### config.mk
export PLATFORM = asap7
export DESIGN_NAME = io_filter_sync
export DESIGN_NICKNAME = d
export VERILOG_FILES = /design/src/rtl/io_filter_sync.sv
export SDC_FILE = /design/constraint.sdc
export NUM_CORES = 1
export LEC_CHECK = 0
export ABC_CLOCK_PERIOD_IN_PS = 890
export BUFFER_PORTS_ARGS = -buffer_cell BUFx2_ASAP7_75t_R
export CAP_MARGIN = 20
export CELL_PAD_IN_SITES_DETAIL_PLACEMENT = 0
export CELL_PAD_IN_SITES_GLOBAL_PLACEMENT = 1
export CORE_ASPECT_RATIO = 0.5
export CORE_MARGIN = 1.5
export CORE_UTILIZATION = 35
export CORNER = TC
export CTS_CLUSTER_DIAMETER = 10
export DETAILED_ROUTE_END_ITERATION = 7
export PLACE_DENSITY = 0.76
export SLEW_MARGIN = 20
export SYNTH_ARGS = -nofsm -noshare
export SYNTH_HDL_FRONTEND = slang
export SYNTH_SLANG_ARGS = --single-unit
### constraint.sdc
# times in ps, capacitances in fF
create_clock -name clk -period 890 [get_ports clk]
set_clock_uncertainty 10 [all_clocks]
set_input_delay 178 -clock clk [delete_from_list [all_inputs] [get_ports clk]]
set_output_delay 178 -clock clk [all_outputs]
set_load 5 [all_outputs]
### src/rtl/io_filter_sync.sv
// GPIO pad front end: per-pin synchroniser and glitch filter, runtime pin-order
// mapping, change-event handshake towards the core and a masked output write port.
module io_filter_sync #(
  parameter int IO_PINS     = 16,
  parameter int SYNC_STAGES = 2,
  parameter int FILTER_LEN  = 3,
  parameter int CNT_W       = 2
) (
  input  logic               clk,
  input  logic               rst,
  input  logic               rev,
  input  logic [IO_PINS-1:0] pin_dir,
  input  logic [IO_PINS-1:0] pin_data_in,
  output logic [IO_PINS-1:0] pin_data_out,
  output logic [IO_PINS-1:0] in_data,
  output logic               ev_valid,
  input  logic               ev_ready,
  output logic [IO_PINS-1:0] ev_mask,
  output logic [IO_PINS-1:0] ev_data,
  input  logic               out_we,
  input  logic [IO_PINS-1:0] out_mask,
  input  logic [IO_PINS-1:0] out_data
);

  // Port/pin mapping is an involution, so one function converts both ways.
  function automatic logic [IO_PINS-1:0] remap(input logic [IO_PINS-1:0] v, input logic r);
    logic [IO_PINS-1:0] m;
    m = '0;
    for (int i = 0; i < IO_PINS; i++) begin
      if (r) m[i] = v[IO_PINS-1-i];
      else   m[i] = v[i];
    end
    return m;
  endfunction

  logic                rev_q;
  logic [IO_PINS-1:0]  sync_q [SYNC_STAGES];
  logic [IO_PINS-1:0]  st_q, st_nxt;
  logic [CNT_W-1:0]    cnt_q   [IO_PINS];
  logic [CNT_W-1:0]    cnt_nxt [IO_PINS];
  logic [IO_PINS-1:0]  out_q, out_nxt;
  logic [IO_PINS-1:0]  pend_q, pend_nxt;
  logic [IO_PINS-1:0]  chg_pin, chg_port, dir_port;
  logic [IO_PINS-1:0]  wmask_pin, wdata_pin;
  logic [IO_PINS-1:0]  sync;

  always_ff @(posedge clk or posedge rst) begin
    if (rst) begin
      for (int s = 0; s < SYNC_STAGES; s++) sync_q[s] <= '0;
    end else begin
      sync_q[0] <= pin_data_in;
      for (int s = 1; s < SYNC_STAGES; s++) sync_q[s] <= sync_q[s-1];
    end
  end

  assign sync = sync_q[SYNC_STAGES-1];

  // Filter: output pins reload from out_q and never raise a change.
  always_comb begin
    st_nxt  = st_q;
    chg_pin = '0;
    for (int i = 0; i < IO_PINS; i++) cnt_nxt[i] = cnt_q[i];
    for (int i = 0; i < IO_PINS; i++) begin
      if (pin_dir[i]) begin
        st_nxt[i]  = out_q[i];
        cnt_nxt[i] = '0;
      end else if (sync[i] == st_q[i]) begin
        cnt_nxt[i] = '0;
      end else if (cnt_q[i] == CNT_W'(FILTER_LEN-1)) begin
        st_nxt[i]  = sync[i];
        cnt_nxt[i] = '0;
        chg_pin[i] = 1'b1;
      end else begin
        cnt_nxt[i] = cnt_q[i] + CNT_W'(1);
      end
    end
  end

  assign chg_port  = remap(chg_pin, rev_q);
  assign dir_port  = remap(pin_dir, rev_q);
  assign wmask_pin = remap(out_mask, rev_q);
  assign wdata_pin = remap(out_data, rev_q);

  // Changes landing on the accept edge become the next event rather than being dropped.
  always_comb begin
    pend_nxt = pend_q;
    if (rev != rev_q) begin
      pend_nxt = '0;
    end else if (ev_valid && ev_ready) begin
      pend_nxt = chg_port & ~dir_port;
    end else begin
      pend_nxt = (pend_q | chg_port) & ~dir_port;
    end
  end

  always_comb begin
    out_nxt = out_q;
    if (out_we) begin
      out_nxt = (out_q & ~wmask_pin) | (wdata_pin & wmask_pin);
    end else begin
      out_nxt = out_q;
    end
  end

  always_ff @(posedge clk or posedge rst) begin
    if (rst) begin
      rev_q  <= 1'b0;
      st_q   <= '0;
      out_q  <= '0;
      pend_q <= '0;
      for (int i = 0; i < IO_PINS; i++) cnt_q[i] <= '0;
    end else begin
      rev_q  <= rev;
      st_q   <= st_nxt;
      out_q  <= out_nxt;
      pend_q <= pend_nxt;
      for (int i = 0; i < IO_PINS; i++) cnt_q[i] <= cnt_nxt[i];
    end
  end

  assign pin_data_out = out_q;
  assign in_data      = remap(st_q, rev_q);
  assign ev_data      = in_data;
  assign ev_mask      = pend_q;
  assign ev_valid     = |pend_q;

endmodule

**Yosys cells after proc, flatten, opt, wreduce, memory -nomap -nowiden**

Cells that the tools add are included.

- Bits in registers: 113
- Output and inout port bits: 65
- Logic and storage cells: 370

- $add $sub $neg: 16
- Equality and inequality tests: 49
- Muxes and demuxes: 226
- Bitwise gates (word level): 8
- Reduce and logical (&&, ||, !) cells: 34

Operators with widths:

| kind | number |
|---|---|
| two-way mux 1 bit | 176 |
| two-way mux 2 bit | 48 |
| bitwise AND 16 bit | 4 |
| adder 2 x 1 -> 2 bit (second input constant) | 16 |
| equality test 2 bit (second input constant) | 16 |
| two-way mux 16 bit | 2 |
| inequality test 2 bit (second input constant) | 16 |
| inverter 16 bit | 2 |
| OR 16 bit | 2 |
| AND reduction 2 bit | 16 |
| nonzero test 2 bit | 16 |
| equality test 1 bit | 16 |
| OR reduction 16 bit | 1 |
| logical AND 1 bit | 1 |
| inequality test 1 bit | 1 |

**Logic depth before layout (Yosys ltp)**

Gate-level depths: netlist of the first run.

- Depth after elaboration: 9
- Gate-level depth with buffers: 6
- Depth with buffers taken out: 4

**Least setup slack after synthesis of the first run**

OpenSTA, ideal clock, no wires.

- Kind: register to output
- Start: reg rev_q
- End: out in_data[14]
- Data arrival time: 237.2 ps
- Setup slack: 464.8 ps
- Cell stages (with the launch flop): 7
- Cell sequence: DFFASRHQNx1 > BUFx3 > BUFx3 > BUFx3 > NAND2x1 > OA21x2 > BUFx2

- Longest elaborated chain between the ends: 1

Ends and longest elaborated chain:

| what | line | text |
|---|---|---|
| from (decl) | 36 | `logic rev_q;` |
| from (signal assigned) | 113 | `rev_q <= rev;` |
| two-way mux 1 bit | 30 | `if (r) m[i] = v[IO_PINS-1-i];` |
| to (decl) | 15 | `output logic [IO_PINS-1:0] in_data,` |

No other way between the ends.

**Final worst setup path of the first run**

- Start: reg rev_q
- End: out ev_data[4]

- Longest elaborated chain between the ends: 1

Ends and longest elaborated chain:

| what | line | text |
|---|---|---|
| two-way mux 1 bit | 30 |  |
| to (decl) | 19 | `output logic [IO_PINS-1:0] ev_data,` |

No other way between the ends.

==> results.json, run 1 <==
{
  "cp-end-kind": "primary output",
  "overflow": 0,
  "p_sw_share_pct": 31.4,
  "synth_area_leaders": "DFFASRHQNx1 (49%), AO21x1 (6.7%), INVx1 (5.3%), AND3x1 (4.8%), OA21x2 (3.7%)",
  "netlist.area_leader.share_pct": 48.6,
  "power_density_nw_per_um2": 4500,
  "syn_inst": 628,
  "die_width_um": 25.4,
  "synthToLayoutAreaGrowth_pct": 24.4,
  "vias": 6429,
  "crit_path_start_kind": "register",
  "p_seq_share_pct": 29.6,
  "finalSetupViolCount": 0,
  "slew_violations": 0,
  "ir_worst_vdd_mv": 1.76,
  "post-place-ws_ps": 303,
  "grt_max_degree": 69,
  "ys_seq_area_share_pct": 48.6,
  "die-area_um2": 362,
  "clockBufferDepth": 2,
  "syn_avg_cell_area_um2": 0.140,
  "drt_iter0_drc": 127,
  "worstMarginPinSlew_ps": 229,
  "tritoncts": "done",
  "regArea_um2": 42.8,
  "rsz0062_at_grt": "false",
  "period_needed_ps": 674,
  "crit_path_end": "ev_data[4]",
  "cap_violations": 0,
  "synth_area_leader_cell": "DFFASRHQNx1",
  "status": "complete, no violations",
  "grt_use_total_pct": 6.87,
  "place.gp.congestion": 0.539,
  "drt-wirelength-per-cell_um": 2.09,
  "yosys_warnings": 1,
  "synth.lib_cells_used.distinct": 27,
  "power_frac_clock_pct": 46.5,
  "setup.worst_path.class": "register to primary output",
  "r2r_cells": 6,
  "htree_levels": 4,
  "mappedNetlistArea_um2": 88.1,
  "ioPinCount": 134,
  "cts.clk_slew.worst_paths_ps": 12,
  "final_common_cell": "BUFx2",
  "setup_ws_ps": 216,
  "die_y_um": 14.2,
  "regToRegSetupSlack_ps": 432,
  "port_buffers": 133,
  "mostFrequentLayoutCells": "BUFx2 (136), DFFASRHQNx1 (113), TIEHIx1 (113)",
  "rows": 41,
  "r2r_start": "rev_q",
  "power.net_switching_mw": 0.155,
  "max_slew_margin_pct": 28.3,
  "first_global_vias": 6117,
  "drc": 0,
  "dp_hpwl_mm": 1.48,
  "r2r-end": "ev_mask[10]",
  "power.leakage_nw": 74.9,
  "coreArea_um2": 248,
  "critPathLaunch": "rev_q",
  "totalWireLength_mm": 1.99,
  "synth_seq_cells": 113,
  "cp.required_ps": 702,
  "n_fill_cell": 1261,
  "cts_hold_buf": 0,
  "grt_pass1_wl_mm": 3.09,
  "ctsResizeCount": 0,
  "p_int_mw": 0.339,
  "dr.pass1.iters": 4,
  "clkLatencyLatePin_ps": 77,
  "combPwrFrac_pct": 23.9,
  "cts_buffers": 17,
  "ctsRootBufferMaster": "BUFx8",
  "cts_setup_buffers": 0,
  "nNetsFinal": 928,
  "tns_ps": 0,
  "antenna_cells": 0,
  "antenna_left": 0,
  "cts.sinks": 113,
  "period_share_pct": 75.7,
  "multi_input_area_um2": 37.7,
  "hold_viol": 0,
  "initial_utilization_pct": 35.5,
  "arrival_ps": 486,
  "viasPerCell": 6.75,
  "layout-drive-gt1-share_pct": 33.0,
  "hold_path_class": "register to register",
  "critPathMaxFanout": 68,
  "max_freq_mhz": 1480
}
worst min path at each step:
stage | start | endpoint | slack (ps) | depth (start not counted)
floorplan | sync_q[16] | sync[0] | 37 | 1
global placement | sync_q[20] | sync[4] | 37 | 1
detailed placement | sync_q[23] | sync[7] | 37 | 1
CTS | sync_q[28] | sync[12] | 33 | 1
global route | sync_q[18] | sync[2] | 34 | 1
finish | sync_q[18] | sync[2] | 32 | 1
layer usage:
metal / vias to the layer above / wire length, um / part of all wire (%) / track usage (%)
M1: 2399 / - / - / -
M2: 3521 / 714 / 36 / 13.9
M3: 356 / 959 / 48 / 13.6
M4: 153 / 144 / 7.2 / 2.56
M5: 0 / 174 / 8.7 / 3.95
M6: 0 / 0 / 0 / 0
M7: - / 0 / 0 / 0
worst max-delay path, cell delays in order (launching register included):
cell         delay, ps
DFFASRHQNx1         53
BUFx3               84
INVx2               99
BUFx3               71
NAND2x1             29
OA21x2              26
BUFx2               28
cell type report:
type	count	area share, %
tie cells	113	4.51
multi-input cells	370	34.4
repair buffers	136	9.08
well taps	82	2.18
inverters	108	4.35
clock buffers	27	6.21
flip-flops and latches	113	39.1
clock inverters	3	0.199
synth_stat cells:
library cell  instances
AND2x2               32
AND3x1               48
AND4x1                2
AND5x1                2
AO21x1               67
AOI21x1               2
AOI22x1               2
BUFx2                30
BUFx3                 5
BUFx6f                1
DFFASRHQNx1         113
INVx1               107
INVx2                 1
NAND2x1              34
NAND2x2               1
NOR2x1               16
NOR2x2               14
OA211x2              14
OA21x2               32
OA22x2               14
OAI21x1              16
OR2x2                12
OR3x1                20
OR4x1                 6
OR5x1                20
TIEHIx1               1
XNOR2x1              16
registers in the layout, indices dropped and copies added, names as in the netlist:
| signal | count |
|---|---|
| sync_q | 16 |
| ev_mask | 16 |
| sync | 16 |
| pin_data_out | 16 |
| st_q | 16 |
| cnt_q | 32 |
| rev_q | 1 |
metrics by stage:
stage	area, um^2	power [mW]	hold WS (ps)	utilization [%]	cells
2_1_floorplan	93.0	0.242	36.6	-	740
3_3_place_gp	103	0.265	36.9	41.4	922
3_5_place_dp	103	0.267	37.1	41.4	922
4_1_cts	110	0.497	32.7	44.2	952
5_1_grt	110	0.509	34.3	44.2	952
6_report	110	0.494	32.3	44.2	952
power by group through the flow:
stage               logic (mW)  registers (mW)  clock network, mW
floorplan               0.0947           0.147                  0
global placement         0.117           0.148                  0
detailed placement       0.118           0.148                  0
CTS                      0.119           0.146              0.231
global route             0.124           0.148              0.237
finish                   0.118           0.146              0.230
logic make-up (layout without fill, tap and decap cells):
family | count (synthesis) | in the layout | synth area share [%]
AO/OA/AOI/OAI | 147 | 147 | 17.2
buffers and inverters | 144 | 274 | 8.52
other | 1 | 113 | 0.0496
flip-flops | 113 | 113 | 48.6
AND/OR/NAND/NOR | 207 | 207 | 22.4
XOR/XNOR | 16 | 16 | 3.18
Note: power is estimated with default switching activity, not from simulation.
==> run 2, diff against run 1 <==
Settings changed: ABC_CLOCK_PERIOD_IN_PS 890 to 680.
Clock period 890 ps to 680 ps, I/O delays scaled along.
==> results.json, run 2 (synthesis gave the netlist of run 1 again) <==
{
  "grt_use_total_pct": 6.66,
  "coreArea_um2": 248,
  "grt_pass1_wl_mm": 3.01,
  "antenna_left": 0,
  "min_path_cells": 1,
  "grt_max_degree": 68,
  "viasPerCell": 6.72,
  "cts_buffers": 17,
  "cts.sinks": 113,
  "cts_setup_buffers": 0,
  "clkLatencyLatePin_ps": 79,
  "cts_hold_buf": 0,
  "regToRegSetupSlack_ps": 339,
  "htree_levels": 4,
  "initial_utilization_pct": 35.5,
  "finalSetupViolCount": 0,
  "status": "complete, no violations",
  "r2r-end": "ev_mask[10]",
  "cts.clk_slew.worst_paths_ps": 11,
  "final_common_cell": "BUFx2",
  "die-area_um2": 362,
  "period_share_pct": 69.1,
  "regMostFlops": "cnt_q",
  "drt_iter0_drc": 103,
  "max_freq_mhz": 2130,
  "min_to": "sync[4]",
  "largest_register_ffs": 32,
  "hold_ws_ps": 32.1,
  "ir_worst_vdd_mv": 2.62,
  "r2r_start": "rev_q",
  "critPathMaxFanout": 50,
  "drt-wirelength-per-cell_um": 2.05,
  "die_y_um": 14.2,
  "totalWireLength_mm": 1.95,
  "cp.required_ps": 534,
  "power.leakage_nw": 76.1,
  "ioPinCount": 134,
  "tritoncts": "done",
  "dr.pass1.iters": 4,
  "vias": 6394,
  "hold_path_class": "register to register",
  "first_global_vias": 5863,
  "cap_violations": 0,
  "r2r_cells": 5,
  "crit_path_start_kind": "register",
  "clockBufferDepth": 2,
  "antenna_cells": 0,
  "drc": 0,
  "die_width_um": 25.4,
  "finalPower_mw": 0.669,
  "arrival_ps": 324,
  "max_slew_margin_pct": 37.5,
  "n_fill_cell": 1263,
  "synthToLayoutAreaGrowth_pct": 25.2,
  "hold_viol": 0,
  "rsz0062_at_grt": "false",
  "setup.worst_path.class": "register to primary output",
  "post-place-ws_ps": 290,
  "dp_hpwl_mm": 1.45,
  "port_buffers": 133,
  "ctsResizeCount": 0,
  "nNetsFinal": 928,
  "rows": 41,
  "mostFrequentLayoutCells": "BUFx2 (134), DFFASRHQNx1 (113), TIEHIx1 (113)",
  "worstMarginPinSlew_ps": 200,
  "setup_ws_ps": 210,
  "period_needed_ps": 470,
  "slew_violations": 0,
  "overflow": 0,
  "min_from": "sync_q[20]",
  "final_util_pct": 44.5,
  "place.gp.congestion": 0.537,
  "cp-end-kind": "primary output",
  "ctsRootBufferMaster": "BUFx8",
  "layout-drive-gt1-share_pct": 33.0,
  "power_density_nw_per_um2": 6070,
  "tns_ps": 0
}
run 2: changes by cell type in the layout (fill, tap and decap cells not counted):
cell,change
BUFx10,+4
INVx3,-3
BUFx2,-2
BUFx3,-1
BUFx6f,+1
BUFx8,+1
run 2: power by group:
group	internal (mW)	switching [mW]
clock network	0.233	0.0917
logic	0.0630	0.0907
registers	0.173	0.0187
total	0.468	0.201
run 2: worst max path at each step:
stage	slack, ps	depth (start not counted)	from	end
floorplan	232	1	rst	cnt_q[0]
global placement	292	3	rev_q	ev_data[6]
detailed placement	290	3	rev_q	ev_data[6]
CTS	206	3	rev_q	ev_data[6]
global route	194	3	rev_q	in_data[2]
finish	210	3	rev_q	ev_data[6]
run 2: layer usage:
metal,track usage (%),vias up,wire length [um]
M1,-,2397,-
M2,13.6,3512,721
M3,13.2,345,927
M4,2.26,140,133
M5,3.75,0,171
M6,0,0,0
M7,0,-,0
run 2: through the flow:
stage | area, um^2 | std cells
after floorplan | 93.0 | 740
after global placement | 103 | 922
after detailed placement | 103 | 922
after CTS | 110 | 952
after global routing | 110 | 952
final | 110 | 952
run 2: critical path, cell delays in order, from the launching register on:
cell and delay, ps:
DFFASRHQNx1 63, INVx2 92, OA21x2 53, BUFx2 29
run 2: area by class of cell:
class	count	area, um^2	share of cell area (%)
timing repair buffer	136	10.0	9.08
multi-input combinational	370	37.7	34.2
sequential	113	42.8	38.8
tie	113	4.94	4.48
inverter	108	4.77	4.32
clock buffer	30	7.65	6.94
tap	82	2.39	2.17
==> run 3, diff against run 2 <==
Settings changed: ABC_AREA from default to 1, ABC_CLOCK_PERIOD_IN_PS 680 to 460.
Clock period 680 ps to 460 ps, I/O delays scaled along.
==> results.json, run 3 <==
{
  "grt_max_degree": 114,
  "critPathMaxFanout": 21,
  "regMostFlops": "cnt_q",
  "hold_viol": 0,
  "yosys.area_share.simple_pct": 17.2,
  "die-area_um2": 372,
  "dp_hpwl_mm": 1.49,
  "synth_area_leader_cell": "DFFASRHQNx1",
  "multi_input_area_um2": 40.1,
  "n_fill_cell": 1284,
  "htree_levels": 4,
  "cts.sinks": 113,
  "dr.pass1.iters": 4,
  "finalSetupViolCount": 0,
  "ctsRootBufferMaster": "BUFx8",
  "vias": 6442,
  "synth_fa_ha_area_share_pct": 0,
  "critPathLaunch": "rev_q",
  "netlist.area_leader.share_pct": 46.9,
  "antenna_cells": 0,
  "placed_area_um2": 105,
  "place.gp.congestion": 0.551,
  "crit_path_end": "ev_data[15]",
  "port_buffers": 133,
  "hold_path_class": "input pin to register",
  "status": "complete, no violations",
  "overflow": 0,
  "synth.lib_cells_used.distinct": 26,
  "max_freq_mhz": 2360,
  "ys_seq_area_share_pct": 46.9,
  "power.leakage_nw": 75.7,
  "antenna_left": 0,
  "r2r_cells": 5,
  "crit_path_start_kind": "register",
  "yosys_warnings": 1,
  "synth_area_leaders": "DFFASRHQNx1 (47%), OAI21x1 (8.2%), AOI22x1 (5.1%), INVx1 (5.1%), NAND2x1 (4.6%)",
  "drc": 0,
  "synth-xor-area-share_pct": 2.81,
  "initial_utilization_pct": 36.2,
  "synth-main-ff-cell": "DFFASRHQNx1",
  "cts_buffers": 17,
  "synth_comb_area_leader": "compound AO/OA/AOI/OAI gates",
  "largest_register_ffs": 32,
  "finalInstanceArea_um2": 114,
  "mappedNetlistArea_um2": 91.2,
  "regToRegSetupSlack_ps": 143,
  "slew_violations": 0,
  "cts_setup_buffers": 0,
  "power_density_nw_per_um2": 8530,
  "cp-end-kind": "primary output",
  "tns_ps": 0,
  "clkLatencyLatePin_ps": 78,
  "coreArea_um2": 252,
  "cts_hold_buf": 0,
  "viasPerCell": 6.71,
  "synthToLayoutAreaGrowth_pct": 24.6,
  "syn_avg_cell_area_um2": 0.145,
  "regArea_um2": 42.8,
  "syn_inst": 628,
  "cts.clk_slew.worst_paths_ps": 11,
  "totalWireLength_mm": 1.97,
  "drt_iter0_drc": 133,
  "synth.top_cells.by_count": "DFFASRHQNx1 (113), INVx1 (106), OAI21x1 (64)",
  "period_needed_ps": 424,
  "synth_compound_area_share_pct": 23.9,
  "max_slew_margin_pct": 34.6,
  "yosysMostFrequentCell": "DFFASRHQNx1",
  "cp.required_ps": 358,
  "cap_violations": 0,
  "ir_worst_vdd_mv": 3.15,
  "arrival_ps": 322,
  "nNetsFinal": 934,
  "clockBufferDepth": 2,
  "die_y_um": 14.4,
  "setup.worst_path.class": "register to primary output",
  "r2r_start": "rev_q",
  "first_global_vias": 6221,
  "ioPinCount": 134,
  "grt_use_total_pct": 6.58,
  "mostFrequentLayoutCells": "BUFx2 (137), DFFASRHQNx1 (113), TIEHIx1 (113)",
  "rsz0062_at_grt": "false",
  "layout-drive-gt1-share_pct": 28.5,
  "rows": 41,
  "period_share_pct": 92.1,
  "async_flop_share_pct": 100,
  "r2r-end": "ev_mask[7]",
  "worstMarginPinSlew_ps": 209,
  "die_width_um": 25.8,
  "tritoncts": "done",
  "ctsResizeCount": 0,
  "grt_pass1_wl_mm": 3.14,
  "final_common_cell": "BUFx2",
  "drt-wirelength-per-cell_um": 2.05,
  "synth_seq_cells": 113
}
[run 3: changes by cell type after synthesis, sizes merged, moves of 19 or more]
cell | previous run | this run
AND3 | 48 | 0
AND4 | 2 | 32
NAND2 | 35 | 58
OAI21 | 16 | 64
AO21 | 67 | 48
OR5 | 20 | 0
AOI22 | 2 | 32
AOI21 | 2 | 32
[run 3: worst min path at each step]
stage,startpoint,slack (ps),to,cells past startpoint
2_1_floorplan,sync_q[16],37,sync[0],1
3_3_place_gp,sync_q[21],37,sync[5],1
3_5_place_dp,sync_q[17],37,sync[1],1
4_1_cts,pin_data_in[0],3,sync_q[16],1
5_1_grt,pin_data_in[0],1,sync_q[16],1
6_report,pin_data_in[0],6,sync_q[16],1
[run 3: area by class of cell]
type                    instances  share of cell area, %
clock buffers                  30                   6.34
clock inverters                 2                  0.128
inverters                     108                   4.22
multi-input cells             371                   35.3
flip-flops and latches        113                   37.7
well taps                      82                   2.10
tie cells                     113                   4.35
repair buffers                141                   9.92
[run 3: cells by family (layout without fill, tap and decap cells)]
group,count (synthesis),in the layout
compound gates,192,192
simple gates,163,163
other cells,1,113
buf+inv,143,281
flops,113,113
xor+xnor,16,16
[run 3: where the power goes]
group	leakage (nW)	internal (mW)	total (mW)	switching, mW
registers	18.7	0.250	0.276	0.0255
logic	45.9	0.0889	0.237	0.148
clock network	11.1	0.321	0.457	0.136
total	75.7	0.660	0.970	0.310
[run 3: routing by layer]
layer | routed length [um] | global-route usage, % | part of all wire [%]
M6 | 0 | 0 | 0
M3 | 995 | 13.6 | 51
M7 | 0 | 0 | 0
M4 | 145 | 2.50 | 7.4
M5 | 133 | 3.01 | 6.8
M2 | 695 | 13.2 | 35
[run 3: critical path, cell delays in order, from the launching register on]
cell and delay [ps]:
DFFASRHQNx1 71, INVx3 49, BUFx6f 43, NOR2x1 16, AO21x1 28, BUFx2 30
[run 3: metrics by stage]
stage | hold slack, ps | util, % | power, mW | worst slack (ps) | cells
after CTS | 2.90 | 44.7 | 0.974 | 34.1 | 958
final | 5.58 | 45.1 | 0.970 | 36.4 | 960
after floorplan | 36.6 | - | 0.470 | 55.9 | 740
after global routing | 1.12 | 45.1 | 1.00 | 23.7 | 960
after global placement | 36.6 | 41.8 | 0.513 | 119 | 926
after detailed placement | 36.9 | 41.8 | 0.515 | 119 | 926
